[src/rtl/song_reader_if.sv]
// song_reader_if
// Bundles the two buses song_reader drives: the synchronous note ROM
// (address out, data back one cycle later) and the load handshake with
// note_player (note/duration/load pulse out, note_done back).
//
// Modports:
//   master : song_reader side  (drives rom_addr, note/duration, load pulse)
//   slave  : ROM + note_player side (drives rom_data, note_done)
interface song_reader_if #(
  parameter int NOTE_W = 6,
  parameter int DUR_W  = 6,
  parameter int SONG_W = 2,
  parameter int ADDR_W = 5
);
  logic [SONG_W+ADDR_W-1:0] rom_addr;
  logic [NOTE_W+DUR_W-1:0]  rom_data;
  logic [NOTE_W-1:0]        note_to_load;
  logic [DUR_W-1:0]         duration_to_load;
  logic                     load_new_note;
  logic                     note_done;

  modport master (
    output rom_addr,
    output note_to_load,
    output duration_to_load,
    output load_new_note,
    input  rom_data,
    input  note_done
  );

  modport slave (
    input  rom_addr,
    input  note_to_load,
    input  duration_to_load,
    input  load_new_note,
    output rom_data,
    output note_done
  );
endinterface

[src/rtl/song_reader.sv]
// song_reader
// Walks one song of a synchronous note ROM and hands each {note, duration}
// entry to note_player with a one-cycle load pulse, then waits for
// note_done before fetching the next entry. A duration of 0 marks the end
// of a song; a song may also end by finishing its last entry.
//
// Ports:
//   clk        system clock, all state on the rising edge
//   reset      asynchronous, active-low
//   play       play enable (starts a song from IDLE)
//   song       song select, sampled only on new_song
//   new_song   1-cycle pulse, restart at entry 0 of the selected song
//   song_done  end-of-song indication (level; 1-cycle pulse in loop builds)
//   bus        song_reader_if.master: rom_addr/rom_data, note_to_load,
//              duration_to_load, load_new_note, note_done
//
// Build option: define SONG_READER_LOOP_EN to make every song repeat
// forever; song_done then pulses for one cycle at each wrap.
//
// State table:
//   state   | meaning
//   IDLE    | waiting for play; rom_addr already holds {song_reg, entry}
//   FETCH   | ROM samples rom_addr on this edge
//   WAIT    | rom_data valid; end marker ends the song, else latch entry
//   LOAD    | schedules the load pulse for the next cycle
//   PLAYING | note_player busy; note_done advances or ends the song
//   DONE    | song finished, outputs frozen until new_song or reset
module song_reader #(
  parameter int NOTE_W = 6,
  parameter int DUR_W  = 6,
  parameter int SONG_W = 2,
  parameter int ADDR_W = 5
) (
  input  logic              clk,
  input  logic              reset,
  input  logic              play,
  input  logic [SONG_W-1:0] song,
  input  logic              new_song,
  output logic              song_done,
  song_reader_if.master     bus
);

  typedef enum logic [2:0] {
    S_IDLE,
    S_FETCH,
    S_WAIT,
    S_LOAD,
    S_PLAYING,
    S_DONE
  } state_t;

  localparam logic [ADDR_W-1:0] LAST_ENTRY = '1;

`ifdef SONG_READER_LOOP_EN
  localparam state_t END_STATE = S_FETCH;
`else
  localparam state_t END_STATE = S_DONE;
`endif

  state_t state, state_nx;

  logic [SONG_W-1:0] song_reg, song_nx;
  logic [ADDR_W-1:0] entry, entry_nx;
  logic [NOTE_W-1:0] note_q, note_nx;
  logic [DUR_W-1:0]  dur_q, dur_nx;
  logic              load_q, load_nx;
  logic              done_q, done_nx;

  logic [NOTE_W-1:0] rom_note;
  logic [DUR_W-1:0]  rom_dur;
  logic              end_marker;
  logic              last_finished;
  logic              song_end;

  assign rom_note      = bus.rom_data[NOTE_W+DUR_W-1:DUR_W];
  assign rom_dur       = bus.rom_data[DUR_W-1:0];
  assign end_marker    = (rom_dur == '0);
  assign last_finished = bus.note_done && (entry == LAST_ENTRY);

  // Both ways a song can end; new_song overrides either.
  assign song_end = !new_song &&
                    (((state == S_WAIT) && end_marker) ||
                     ((state == S_PLAYING) && last_finished));

  // State register
  always_ff @(posedge clk or negedge reset) begin
    if (!reset) begin
      state <= S_IDLE;
    end else begin
      state <= state_nx;
    end
  end

  // Next-state logic
  always_comb begin
    state_nx = state;
    if (new_song) begin
      state_nx = S_IDLE;
    end else begin
      case (state)
        S_IDLE:    if (play) state_nx = S_FETCH;
        S_FETCH:   state_nx = S_WAIT;
        S_WAIT:    state_nx = end_marker ? END_STATE : S_LOAD;
        S_LOAD:    state_nx = S_PLAYING;
        S_PLAYING: begin
          if (bus.note_done) begin
            state_nx = (entry == LAST_ENTRY) ? END_STATE : S_FETCH;
          end
        end
        S_DONE:    state_nx = S_DONE;
        default:   state_nx = S_IDLE;
      endcase
    end
  end

  // Output / datapath next values. The load pulse is registered, so it is
  // seen in the cycle after LOAD, with note/duration already stable.
  always_comb begin
    song_nx  = song_reg;
    entry_nx = entry;
    note_nx  = note_q;
    dur_nx   = dur_q;
    load_nx  = 1'b0;
`ifdef SONG_READER_LOOP_EN
    done_nx  = 1'b0;
`else
    done_nx  = done_q;
`endif

    if (new_song) begin
      song_nx  = song;
      entry_nx = '0;
      done_nx  = 1'b0;
    end else begin
      case (state)
        S_WAIT: begin
          if (!end_marker) begin
            note_nx = rom_note;
            dur_nx  = rom_dur;
          end
        end
        S_LOAD:    load_nx = 1'b1;
        S_PLAYING: begin
          // Saturate at the last entry so rom_addr never reaches the next song.
          if (bus.note_done && !last_finished) begin
            entry_nx = entry + ADDR_W'(1);
          end
        end
        default: ;
      endcase

      if (song_end) begin
        done_nx = 1'b1;
`ifdef SONG_READER_LOOP_EN
        entry_nx = '0;
`endif
      end
    end
  end

  // Datapath registers
  always_ff @(posedge clk or negedge reset) begin
    if (!reset) begin
      song_reg <= '0;
      entry    <= '0;
      note_q   <= '0;
      dur_q    <= '0;
      load_q   <= 1'b0;
      done_q   <= 1'b0;
    end else begin
      song_reg <= song_nx;
      entry    <= entry_nx;
      note_q   <= note_nx;
      dur_q    <= dur_nx;
      load_q   <= load_nx;
      done_q   <= done_nx;
    end
  end

  assign bus.rom_addr         = {song_reg, entry};
  assign bus.note_to_load     = note_q;
  assign bus.duration_to_load = dur_q;
  assign bus.load_new_note    = load_q;
  assign song_done            = done_q;

endmodule

[src/flat_wrapper.sv]
// flat-port wrapper written by rule: the top's interface ports become plain ports
module song_reader_flat 
#(
  parameter int NOTE_W = 6,
  parameter int DUR_W  = 6,
  parameter int SONG_W = 2,
  parameter int ADDR_W = 5
)
  (clk, reset, play, song, new_song, song_done, bus_rom_addr, bus_note_to_load, bus_duration_to_load, bus_load_new_note, bus_rom_data, bus_note_done);
  song_reader_if #(.NOTE_W(NOTE_W), .DUR_W(DUR_W), .SONG_W(SONG_W), .ADDR_W(ADDR_W)) bus_i ();
  input  logic clk;
  input  logic reset;
  input  logic play;
  input  logic [SONG_W-1:0] song;
  input  logic new_song;
  output logic song_done;
  output wire logic [$bits(bus_i.rom_addr)-1:0] bus_rom_addr;
  output wire logic [$bits(bus_i.note_to_load)-1:0] bus_note_to_load;
  output wire logic [$bits(bus_i.duration_to_load)-1:0] bus_duration_to_load;
  output wire logic [$bits(bus_i.load_new_note)-1:0] bus_load_new_note;
  input wire logic [$bits(bus_i.rom_data)-1:0] bus_rom_data;
  input wire logic [$bits(bus_i.note_done)-1:0] bus_note_done;
  assign bus_rom_addr = bus_i.rom_addr;
  assign bus_note_to_load = bus_i.note_to_load;
  assign bus_duration_to_load = bus_i.duration_to_load;
  assign bus_load_new_note = bus_i.load_new_note;
  assign bus_i.rom_data = bus_rom_data;
  assign bus_i.note_done = bus_note_done;
  song_reader #(.NOTE_W(NOTE_W), .DUR_W(DUR_W), .SONG_W(SONG_W), .ADDR_W(ADDR_W)) u_core (.clk(clk), .reset(reset), .play(play), .song(song), .new_song(new_song), .song_done(song_done), .bus(bus_i));
endmodule
[config.mk]
export PLATFORM = ihp-sg13g2
export DESIGN_NAME = song_reader_flat
export DESIGN_NICKNAME = d
export VERILOG_FILES = /design/src/rtl/song_reader_if.sv /design/src/rtl/song_reader.sv /design/src/flat_wrapper.sv
export SDC_FILE = /design/constraint.sdc
export NUM_CORES = 1
export LEC_CHECK = 0
export BUFFER_PORTS_ARGS = -buffer_cell sg13g2_buf_4
export CAP_MARGIN = 40
export CORE_ASPECT_RATIO = 0.8
export CORE_UTILIZATION = 40
export DETAILED_ROUTE_END_ITERATION = 12
export PLACE_DENSITY = 0.69
export SYNTH_ARGS = -nofsm -noshare
export SYNTH_HDL_FRONTEND = slang
export SYNTH_SLANG_ARGS = --single-unit
export TNS_END_PERCENT = 10
[constraint.sdc]
create_clock -name clk -period 0.9 [get_ports clk]
set_clock_uncertainty 0.1 [all_clocks]
set_input_delay 0.09 -clock clk [delete_from_list [all_inputs] [get_ports clk]]
set_output_delay 0.09 -clock clk [all_outputs]
set_load 0.01 [all_outputs]
# == Word-level counts from Yosys, hierarchy flattened ==
# Index checks and enable logic that the tools add are counted.
# totals
regBits,24
inputBits,19
out_inout_bits,21
wordCells,47
# op_classes
n_addsub,1
n_eq_ne,8
n_mux,13
bitwise,2
reduce_logical,16
# ops
operator,count
3-bit one-hot mux with 6 select lines,1
3-bit two-way mux,5
5-bit two-way mux,3
3-bit by 2-bit equality test with 1-bit output (second input constant),2
3-bit equality test (second input constant),2
6-bit logical NOT,1
3-bit inequality test (second input constant),2
2-bit nonzero test,3
5-bit by 1-bit adder with 5-bit output (second input constant),1
5-bit equality test (second input constant),1
1-bit logical AND,5
1-bit two-way mux,4
2-bit AND reduction,2
3-bit by 1-bit equality test with 1-bit output (second input constant),1
3-bit logical NOT,1
3-bit AND reduction,1
1-bit logical NOT,2
1-bit NOT,2
1-bit logical OR,1

# == Longest topological paths before layout ==
# Gate-level depths: netlist of the first run.
# logic_depth
ltp_word,7
ltp_mapped,5
ltp_nobuf,4

# == Least setup slack after synthesis of the first run ==
# OpenSTA, ideal clock, no wires.
# synth_timing
kind,register -> register
start,reg u_core.state[2]
end,reg u_core.entry[1]
setup_ns,0.122
arrival_ns,0.816
required_ns,0.678
path_slack_ns,-0.137
path_stages_with_launch,5
path_buffers,0
synth_period_minus_slack_ns,1.037
path_cell_list,dfrbpq_1 > nand3b_1 > nor2_2 > and3_1 > mux2_1
# synth_via
elab_chain_len,3
# synth_rtl
item,line_no,text
"start, declared",song_reader.sv:60,"state_t state, state_nx;"
"start signal, assigned",song_reader.sv:90,state <= state_nx;
3-bit equality test,song_reader.sv:135,case (state)
2-bit nonzero test (no line),--,
2-bit AND reduction (no line),--,
"end signal, assigned",song_reader.sv:172,entry <= entry_nx;
"end, declared",song_reader.sv:63,"logic [ADDR_W-1:0] entry, entry_nx;"
# Every way passes these cells.
# A chain may end at the register's enable or synchronous reset.

# == Final worst setup path of the first run ==
# layout_timing
start,reg u_core.state[2]
end,reg u_core.note_q[5] (netlist: u_core.bus.note_to_load[5])
# layout_via
elab_chain_len,2
# layout_rtl
item,line_no,text
3-bit by 2-bit equality test with 1-bit output,song_reader.sv:135,
3-bit AND reduction (no line),--,
"end signal, assigned",song_reader.sv:173,note_q <= note_nx;
"end, declared",song_reader.sv:64,"logic [NOTE_W-1:0] note_q, note_nx;"
# Every way passes these cells.

==> impl_metrics.env, run 1 <==
export IMPL_outcome="complete, but fails checks"
export IMPL_violations="negative setup slack"
export IMPL_dieArea_um2=10900
export IMPL_fin_tns_setup_ps=-1260
export IMPL_leakagePower_uw=0.125
export IMPL_postPlaceCellArea_um2=2740
export IMPL_grt_usage_pct=5.51
export IMPL_fmax_mhz=1000
export IMPL_hold_viol_final=0
export IMPL_critPathLaunchType="flop"
export IMPL_fin_nets=200
export IMPL_cts_made_buffers=5
export IMPL_syn_to_final_growth_pct=60.1
export IMPL_cts_htree_levels=2
export IMPL_die_height_um=97.1
export IMPL_row_count=16
export IMPL_setup_viol=17
export IMPL_grt_pass1_wl_um=6620
export IMPL_ir_worst_vdd_v=0.00703
export IMPL_root_buffer="buf_4"
export IMPL_vias_per_cell=5.11
export IMPL_grt_max_degree=9
export IMPL_whs_ps=3.64
export IMPL_finalPower_uw=3270
export IMPL_grt_overflow_total=0
export IMPL_fillers=225
export IMPL_clkSinkCount=24
export IMPL_dr_pass1_iters=3
export IMPL_finalCritPeriodShare_pct=111
export IMPL_hpwl_um=3340
export IMPL_wl_metal4_um=10
export IMPL_cp_arrival_ps=970
export IMPL_antenna_found_initial=0
export IMPL_timing_final_ws_setup_ps=-95.9
export IMPL_synth_most_common_cell="dfrbpq_1"
export IMPL_gp_congestion=0.450
export IMPL_worstPathMaxFanout=6
export IMPL_grt_pass1_vias=1013
export IMPL_clock_latency_ps=190
export IMPL_r2r_cells=5
export IMPL_ys_seq_elements=24
export IMPL_synth_common_cells="24 x dfrbpq_1, 15 x mux2_1, 10 x nor2_1, 6 x a21oi_1"
export IMPL_clkTransAtPathRegs_ps=50
export IMPL_post_place_ws_ps=-98.9
export IMPL_tapCellCount=0
export IMPL_maxSlewViolCount=0
export IMPL_cellPowerDensity_nw_per_um2=1060
export IMPL_rsz0062_at_grt="true"
export IMPL_drt_initial_drc_count=42
export IMPL_yosysWarnings=1
export IMPL_metal3_length_um=1560
export IMPL_cts_tree="done"
export IMPL_synth_main_ff_cell="dfrbpq_1"
export IMPL_min_path_type="input pin to flop"
export IMPL_cts_buffer_depth=2
export IMPL_synthCells=88
export IMPL_netlist_area_um2=1930
export IMPL_routed_top_layer="Metal4"
export IMPL_start_util_pct=41.3
export IMPL_whs_path_depth=2
export IMPL_die_w_um=113
export IMPL_criticalPathCategory="flop to flop"
export IMPL_yosysTopAreaCellShare_pct=61.0
export IMPL_antenna_cells=0
export IMPL_syn_num_nets=107
export IMPL_wl_per_cell_um=23.1
export IMPL_cp_required_ps=870
export IMPL_vias=930
export IMPL_cp_end_kind="flop"
export IMPL_seq_area_frac_synth_pct=61.0
export IMPL_metal2Wirelength_um=2640
export IMPL_synthTopCellsByArea="dfrbpq_1 61%, mux2_1 14%, nor2_1 3.8%"
export IMPL_drv_fanout=0
export IMPL_synth_area_per_cell_um2=21.9
export IMPL_tightest_slew_ps=188
export IMPL_drc=0
export IMPL_cap_violations=0
export IMPL_port_buffers=39
export IMPL_synth_top_cell_by_area="dfrbpq_1"
export IMPL_ys_types=23
export IMPL_finalCriticalPeriod_ps=996
export IMPL_final_layout_size_suffix_gt1_share_pct=35.2
export IMPL_ant_nets=0
export IMPL_boundaryPins=40
export IMPL_slew_headroom_pct=92.5
export IMPL_final_cell_area_um2=3090
export IMPL_wl_um=4210
export IMPL_core_um2=4670
==> cell usage in the layout (no fill, tap or decap) <==
cell type / instances
a21oi_1: 5
a21oi_2: 1
and2_1: 2
and3_1: 1
and4_1: 1
buf_1: 31
buf_2: 7
buf_4: 45
buf_8: 2
dfrbpq_1: 21
dfrbpq_2: 3
dlygate4sd3_1: 11
inv_1: 4
mux2_1: 15
nand2_1: 2
nand2_2: 1
nand2b_1: 2
nand3b_1: 1
nand4_1: 1
nor2_1: 10
nor2_2: 1
nor2b_1: 2
nor3_1: 4
nor3_2: 1
nor4_1: 1
nor4_2: 3
o21ai_1: 3
xnor2_1: 1
==> power by group <==
part	switching, µW	total [µW]	internal, µW
combinational	287	834	547
sequential	116	1970	1850
clock	228	471	242
total	631	3270	2640
==> logic make-up (layout without fill, tap and decap cells) <==
group	count (synthesis)	count (layout)	synth area share [%]
multiplexers	15	15	14.1
AND/OR/NAND/NOR	33	33	17.2
XOR/XNOR	1	1	0.753
AO/OA/AOI/OAI	9	9	4.23
buffers and inverters	6	100	2.73
flip-flops	24	24	61.0
==> layout make-up <==
| cell class | count | area (µm²) | share of cell area (%) |
|---|---|---|---|
| sequential | 24 | 1180 | 38.2 |
| timing repair buffer | 88 | 1070 | 34.8 |
| multi-input combinational | 58 | 717 | 23.2 |
| clock buffer | 8 | 94.3 | 3.06 |
| inverter | 4 | 21.8 | 0.705 |
==> worst max-delay path: stages (launching register included) <==
cell and delay, ps:
dfrbpq_2 200, buf_2 110, nor3_2 120, nand2_2 100, buf_2 120, mux2_1 140
==> through the flow <==
stage	instances	utilization [%]
after global routing	182	66.1
after global placement	159	58.6
final	182	66.1
after detailed placement	159	58.6
after floorplan	88	-
after CTS	180	64.9
==> final timing paths <==
| check | start | slack [ps] | end |
|---|---|---|---|
| min | bus_rom_data[1] | 4 | u_core.bus.duration_to_load[1]$_DFFE_PN0P_ |
| min reg2reg | u_core.bus.duration_to_load[5]$_DFFE_PN0P_ | 220 | u_core.bus.duration_to_load[5]$_DFFE_PN0P_ |
| max in group asynchronous | reset | 90 | u_core.bus.note_to_load[0]$_DFFE_PN0P_ |
| max reg2reg | u_core.state[2]$_DFFE_PN0P_ | -100 | u_core.bus.note_to_load[5]$_DFFE_PN0P_ |
| min in group asynchronous | reset | 380 | u_core.entry[3]$_DFFE_PN0P_ |
| max | u_core.state[2]$_DFFE_PN0P_ | -100 | u_core.bus.note_to_load[5]$_DFFE_PN0P_ |
==> timing repair <==
action,4_1_cts,5_1_grt
pin swaps,7,3
endpoints found under the hold margin,11,1
resized for setup,3,5
endpoints found under the setup margin,19,22
setup buffers,3,1
hold buffers,10,1
==> routing by layer <==
| metal | vias up | track usage (%) |
|---|---|---|
| Metal2 | 409 | 15.2 |
| Metal3 | 6 | 7.78 |
| Metal5 | - | 0 |
| Metal4 | 0 | 0 |
| Metal1 | 515 | - |
No activity file was read; power rests on OpenSTA's default activity.
==> run 2, diff against run 1 <==
==> constraint.sdc (replaced) <==
create_clock -name clk -period 0.9 [get_ports clk]
set_clock_uncertainty 0.1 [all_clocks]
set_input_delay 0.225 -clock clk [delete_from_list [all_inputs] [get_ports clk]]
set_output_delay 0.225 -clock clk [all_outputs]
set_load 0.01 [all_outputs]
==> impl_metrics.env, run 2 (same netlist as run 1, synthesis figures left out) <==
export IMPL_cts_tree="done"
export IMPL_final_cell_area_um2=3030
export IMPL_violations="negative setup slack"
export IMPL_setup_viol=21
export IMPL_fin_tns_setup_ps=-1590
export IMPL_antenna_found_initial=0
export IMPL_leakagePower_uw=0.131
export IMPL_clkSinkCount=24
export IMPL_start_util_pct=41.3
export IMPL_outcome="complete, but fails checks"
export IMPL_clkTransAtPathRegs_ps=50
export IMPL_antenna_cells=0
export IMPL_dieArea_um2=10900
export IMPL_cts_htree_levels=2
export IMPL_gp_congestion=0.448
export IMPL_cp_end_kind="flop"
export IMPL_die_w_um=113
export IMPL_wl_per_cell_um=24.8
export IMPL_cp_required_ps=860
export IMPL_slew_headroom_pct=92.1
export IMPL_final_common_cell="buf_4"
export IMPL_rsz0062_at_grt="true"
export IMPL_finalCriticalPeriod_ps=1010
export IMPL_cts_made_buffers=5
export IMPL_vias_per_cell=5.51
export IMPL_cellPowerDensity_nw_per_um2=1080
export IMPL_final_layout_size_suffix_gt1_share_pct=40.2
export IMPL_cap_violations=0
export IMPL_post_place_ws_ps=-236
export IMPL_r2r_start="u_core.state[0]$_DFFE_PN0P_"
export IMPL_drt_initial_drc_count=67
export IMPL_fin_cells=174
export IMPL_tightest_slew_ps=197
export IMPL_drc=0
export IMPL_cp_startpoint="u_core.state[0]$_DFFE_PN0P_"
export IMPL_wl_um=4320
export IMPL_clock_latency_ps=190
export IMPL_tapCellCount=0
export IMPL_hold_viol_final=0
export IMPL_fmax_mhz=990
export IMPL_boundaryPins=40
export IMPL_grt_usage_pct=5.77
export IMPL_hpwl_um=3520
export IMPL_grt_max_degree=8
export IMPL_finalCritPeriodShare_pct=112
export IMPL_min_path_type="input pin to asynchronous set/reset pin"
export IMPL_die_height_um=97.1
export IMPL_critPathLaunchType="flop"
export IMPL_metal3_length_um=1640
export IMPL_wl_metal4_um=33
export IMPL_root_buffer="buf_4"
export IMPL_fin_nets=192
export IMPL_dr_pass1_iters=4
export IMPL_cts_buffer_depth=2
export IMPL_criticalPathCategory="flop to flop"
export IMPL_row_count=16
export IMPL_maxSlewViolCount=0
export IMPL_syn_to_final_growth_pct=56.9
export IMPL_postPlaceCellArea_um2=2760
export IMPL_ant_nets=0
export IMPL_timing_final_ws_setup_ps=-110
export IMPL_worstPathMaxFanout=3
export IMPL_place_inst=161
export IMPL_vias=958
export IMPL_port_buffers=39
export IMPL_ir_worst_vdd_v=0.00504
export IMPL_finalPower_uw=3260
export IMPL_final_cell_mix="41 x buf_4, 31 x buf_1, 19 x dfrbpq_1"
export IMPL_drv_fanout=0
export IMPL_grt_pass1_vias=1021
export IMPL_cp_arrival_ps=970
export IMPL_metal2Wirelength_um=2640
export IMPL_core_um2=4670
export IMPL_grt_pass1_wl_um=6890
export IMPL_grt_overflow_total=0
==> run 2: cell types whose count changed in the layout (fill, tap and decap cells not counted) <==
cell	before	now
buf_4	45	41
buf_8	2	9
dfrbpq_1	21	19
dfrbpq_2	3	5
dlygate4sd3_1	11	0
nor3_1	4	3
nor3_2	1	2
==> run 2: metrics by stage <==
| step | hold slack (ps) | utilization [%] |
|---|---|---|
| final | 127 | 64.8 |
| after global routing | 109 | 64.8 |
| after CTS | 121 | 63.2 |
| after detailed placement | 213 | 59.1 |
| after global placement | 212 | 59.1 |
| after floorplan | 184 | - |
==> run 2: what timing repair did <==
item | CTS | global route
setup buffers | 4 | 1
gates resized for setup | 14 | 8
endpoints found under the hold margin | 0 | 0
hold buffers | 0 | 0
pin swaps | 9 | 4
endpoints found under the setup margin | 24 | 26
==> run 2: worst max-delay path, cell delays in order (launching register included) <==
cell and delay, ps:
dfrbpq_2 190, nand2b_1 110, buf_1 90, buf_1 70, buf_2 80, a21oi_2 90, a21oi_1 60, nor3_2 90
==> run 2: path summary, 6_finish.rpt <==
kind,end,slack [ps],depth (start not counted)
max reg2reg,u_core.state[1]$_DFFE_PN0P_,-110,7
min,u_core.bus.load_new_note$_DFF_PN0_,130,1
max,u_core.state[1]$_DFFE_PN0P_,-110,7
min reg2reg,u_core.bus.duration_to_load[1]$_DFFE_PN0P_,220,1
max in group asynchronous,u_core.bus.duration_to_load[1]$_DFFE_PN0P_,330,2
min in group clk,u_core.bus.note_to_load[4]$_DFFE_PN0P_,130,2
==> run 2: cell type report <==
cell class | instances | area, µm²
fillers | 225 | 1650
flip-flops and latches | 24 | 1180
repair buffers | 80 | 1000
multi-input cells | 58 | 724
clock buffers | 8 | 94.3
inverters | 4 | 21.8
==> run 2: metal layers <==
metal	vias up	share of wire, %	global-route usage [%]
Metal1	500	-	-
Metal2	452	61	16.0
Metal3	6	38	8.08
Metal4	0	0.76	0
Metal5	-	0	0
==> run 2: report_power, final <==
part	switching, µW	internal, µW
logic	295	531
clock network	231	242
registers	112	1850
total	638	2620
==> run 3, diff against run 2 <==
--- a/config.mk
+++ b/config.mk
@@ -8,10 +8,9 @@
 export BUFFER_PORTS_ARGS = -buffer_cell sg13g2_buf_4
 export CAP_MARGIN = 40
 export CORE_ASPECT_RATIO = 0.8
-export CORE_UTILIZATION = 40
+export CORE_UTILIZATION = 30
 export DETAILED_ROUTE_END_ITERATION = 12
-export PLACE_DENSITY = 0.69
+export PLACE_DENSITY = 0.52
 export SYNTH_ARGS = -nofsm -noshare
 export SYNTH_HDL_FRONTEND = slang
 export SYNTH_SLANG_ARGS = --single-unit
-export TNS_END_PERCENT = 10
==> impl_metrics.env, run 3 (same netlist as run 1, synthesis figures left out) <==
export IMPL_holdCritStartpoint="song[1]"
export IMPL_r2r_start="u_core.state[0]$_DFFE_PN0P_"
export IMPL_cp_num_buf_inv=1
export IMPL_tightest_slew_ps=185
export IMPL_slew_headroom_pct=92.6
export IMPL_drv_fanout=0
export IMPL_cts_htree_levels=2
export IMPL_r2r_cells=5
export IMPL_drc=0
export IMPL_finalCriticalPeriod_ps=1000
export IMPL_cp_arrival_ps=980
export IMPL_outcome="complete, but fails checks"
export IMPL_root_buffer="buf_4"
export IMPL_cellPowerDensity_nw_per_um2=1050
export IMPL_grt_pass1_wl_um=6570
export IMPL_grt_max_degree=9
export IMPL_whs_path_depth=2
export IMPL_vias=935
export IMPL_boundaryPins=40
export IMPL_post_route_util_pct=51.4
export IMPL_reg2reg_to="u_core.entry[1]$_DFFE_PN0P_"
export IMPL_metal4_usage_pct=0
export IMPL_fin_nets=196
export IMPL_port_buffers=39
export IMPL_clock_latency_ps=190
export IMPL_antenna_cells=0
export IMPL_dr_pass1_iters=4
export IMPL_ant_nets=0
export IMPL_grt_usage_pct=4.69
export IMPL_wl_um=4310
export IMPL_cap_violations=0
export IMPL_maxSlewViolCount=0
export IMPL_row_count=18
export IMPL_gr_max_usage_layer="Metal2"
export IMPL_cts_tree="done"
export IMPL_final_layout_size_suffix_gt1_share_pct=47.2
export IMPL_cp_required_ps=880
export IMPL_die_w_um=125
export IMPL_grt_overflow_total=0
export IMPL_cp_end_kind="flop"
export IMPL_vias_per_cell=5.25
export IMPL_cpMaxStageDelayCell="dfrbpq_2"
export IMPL_finalCritPeriodShare_pct=111
export IMPL_clkSinkCount=24
export IMPL_rsz0062_at_grt="true"
export IMPL_timing_final_ws_setup_ps=-99.7
export IMPL_cp_depth=5
export IMPL_fmax_mhz=1000
export IMPL_syn_to_final_growth_pct=62.0
export IMPL_critPathTopFamily="simple AND/OR/NAND/NOR gates"
export IMPL_crit_chain="nand3b_1, buf_2, nor2_2, and3_1, mux2_1"
export IMPL_leakagePower_uw=0.212
export IMPL_setup_viol=18
export IMPL_drt_initial_drc_count=20
export IMPL_criticalPathCategory="flop to flop"
export IMPL_die_height_um=107
export IMPL_dieArea_um2=13300
export IMPL_wl_per_cell_um=24.2
export IMPL_hpwl_um=3350
export IMPL_tapCellCount=0
export IMPL_use_metal2_pct=12.0
export IMPL_metal3_usage_pct=7.44
export IMPL_start_util_pct=31.8
export IMPL_clkTransAtPathRegs_ps=50
export IMPL_post_place_ws_ps=-224
export IMPL_cpPeakStageDelay_ps=200
export IMPL_fin_cells=178
export IMPL_min_path_type="input pin to flop"
export IMPL_place_inst=158
export IMPL_grt_pass1_vias=1035
export IMPL_worstPathMaxFanout=3
export IMPL_r2r_slack_ps=-100
export IMPL_final_cell_mix="40 x buf_4, 30 x buf_1, 16 x dfrbpq_1"
export IMPL_final_common_cell="buf_4"
export IMPL_cts_buffer_depth=2
export IMPL_core_um2=6070
export IMPL_cts_made_buffers=5
export IMPL_ir_worst_vdd_v=0.0104
export IMPL_violations="negative setup slack"
export IMPL_critPathLaunchType="flop"
export IMPL_hold_viol_final=0
export IMPL_antenna_found_initial=0
export IMPL_gp_congestion=0.453
export IMPL_min_to="u_core.song_reg[1]$_DFFE_PN0P_"
[run 3: area by class of cell]
class,instances,area (µm²)
Clock buffer,8,94.3
Fill cell,337,2950
Inverter,4,21.8
Multi-Input combinational cell,58,755
Sequential cell,24,1190
Timing Repair Buffer,84,1060
[run 3: repair_timing]
action                                  in CTS  in global routing
hold buffers                                 0                  0
resized for setup                           12                 21
pin swaps                                    4                  8
endpoints found under the setup margin      22                 27
hold endpoints to repair                     0                  0
setup buffers                                7                  7
[run 3: worst max path at each step]
stage	start	end	slack, ps
after global routing	u_core.state[0]$_DFFE_PN0P_	u_core.entry[1]$_DFFE_PN0P_	-170
after detailed placement	bus_rom_data[2]	u_core.bus.note_to_load[2]$_DFFE_PN0P_	-220
after CTS	u_core.state[0]$_DFFE_PN0P_	u_core.bus.note_to_load[1]$_DFFE_PN0P_	-110
after global placement	bus_note_done	u_core.entry[3]$_DFFE_PN0P_	-210
after floorplan	u_core.state[2]$_DFFE_PN0P_	u_core.entry[1]$_DFFE_PN0P_	-100
final	u_core.state[0]$_DFFE_PN0P_	u_core.entry[1]$_DFFE_PN0P_	-100
[run 3: report_power, final]
group / internal [µW] / switching (µW)
sequential: 1850 / 108
combinational: 546 / 299
clock: 242 / 235
total: 2640 / 642
[run 3: through the flow]
step           cell area, µm²  power, µW  setup TNS [ps]  hold WS (ps)
2_1_floorplan            1930       2250            -942           183
3_3_place_gp             2750       2750           -3180           191
3_5_place_dp             2750       2770           -3500           197
4_1_cts                  2950       3270           -1320           114
5_1_grt                  3120       3440           -2640           103
6_report                 3120       3280           -1480           122
[run 3: routing by layer]
metal   share of wire [%]  up-vias  wire length [µm]
Metal1                  -      509                 -
Metal2                 57      422              2460
Metal3                 42        4              1820
Metal4               0.65        0                28
Metal5                  0        -                 0
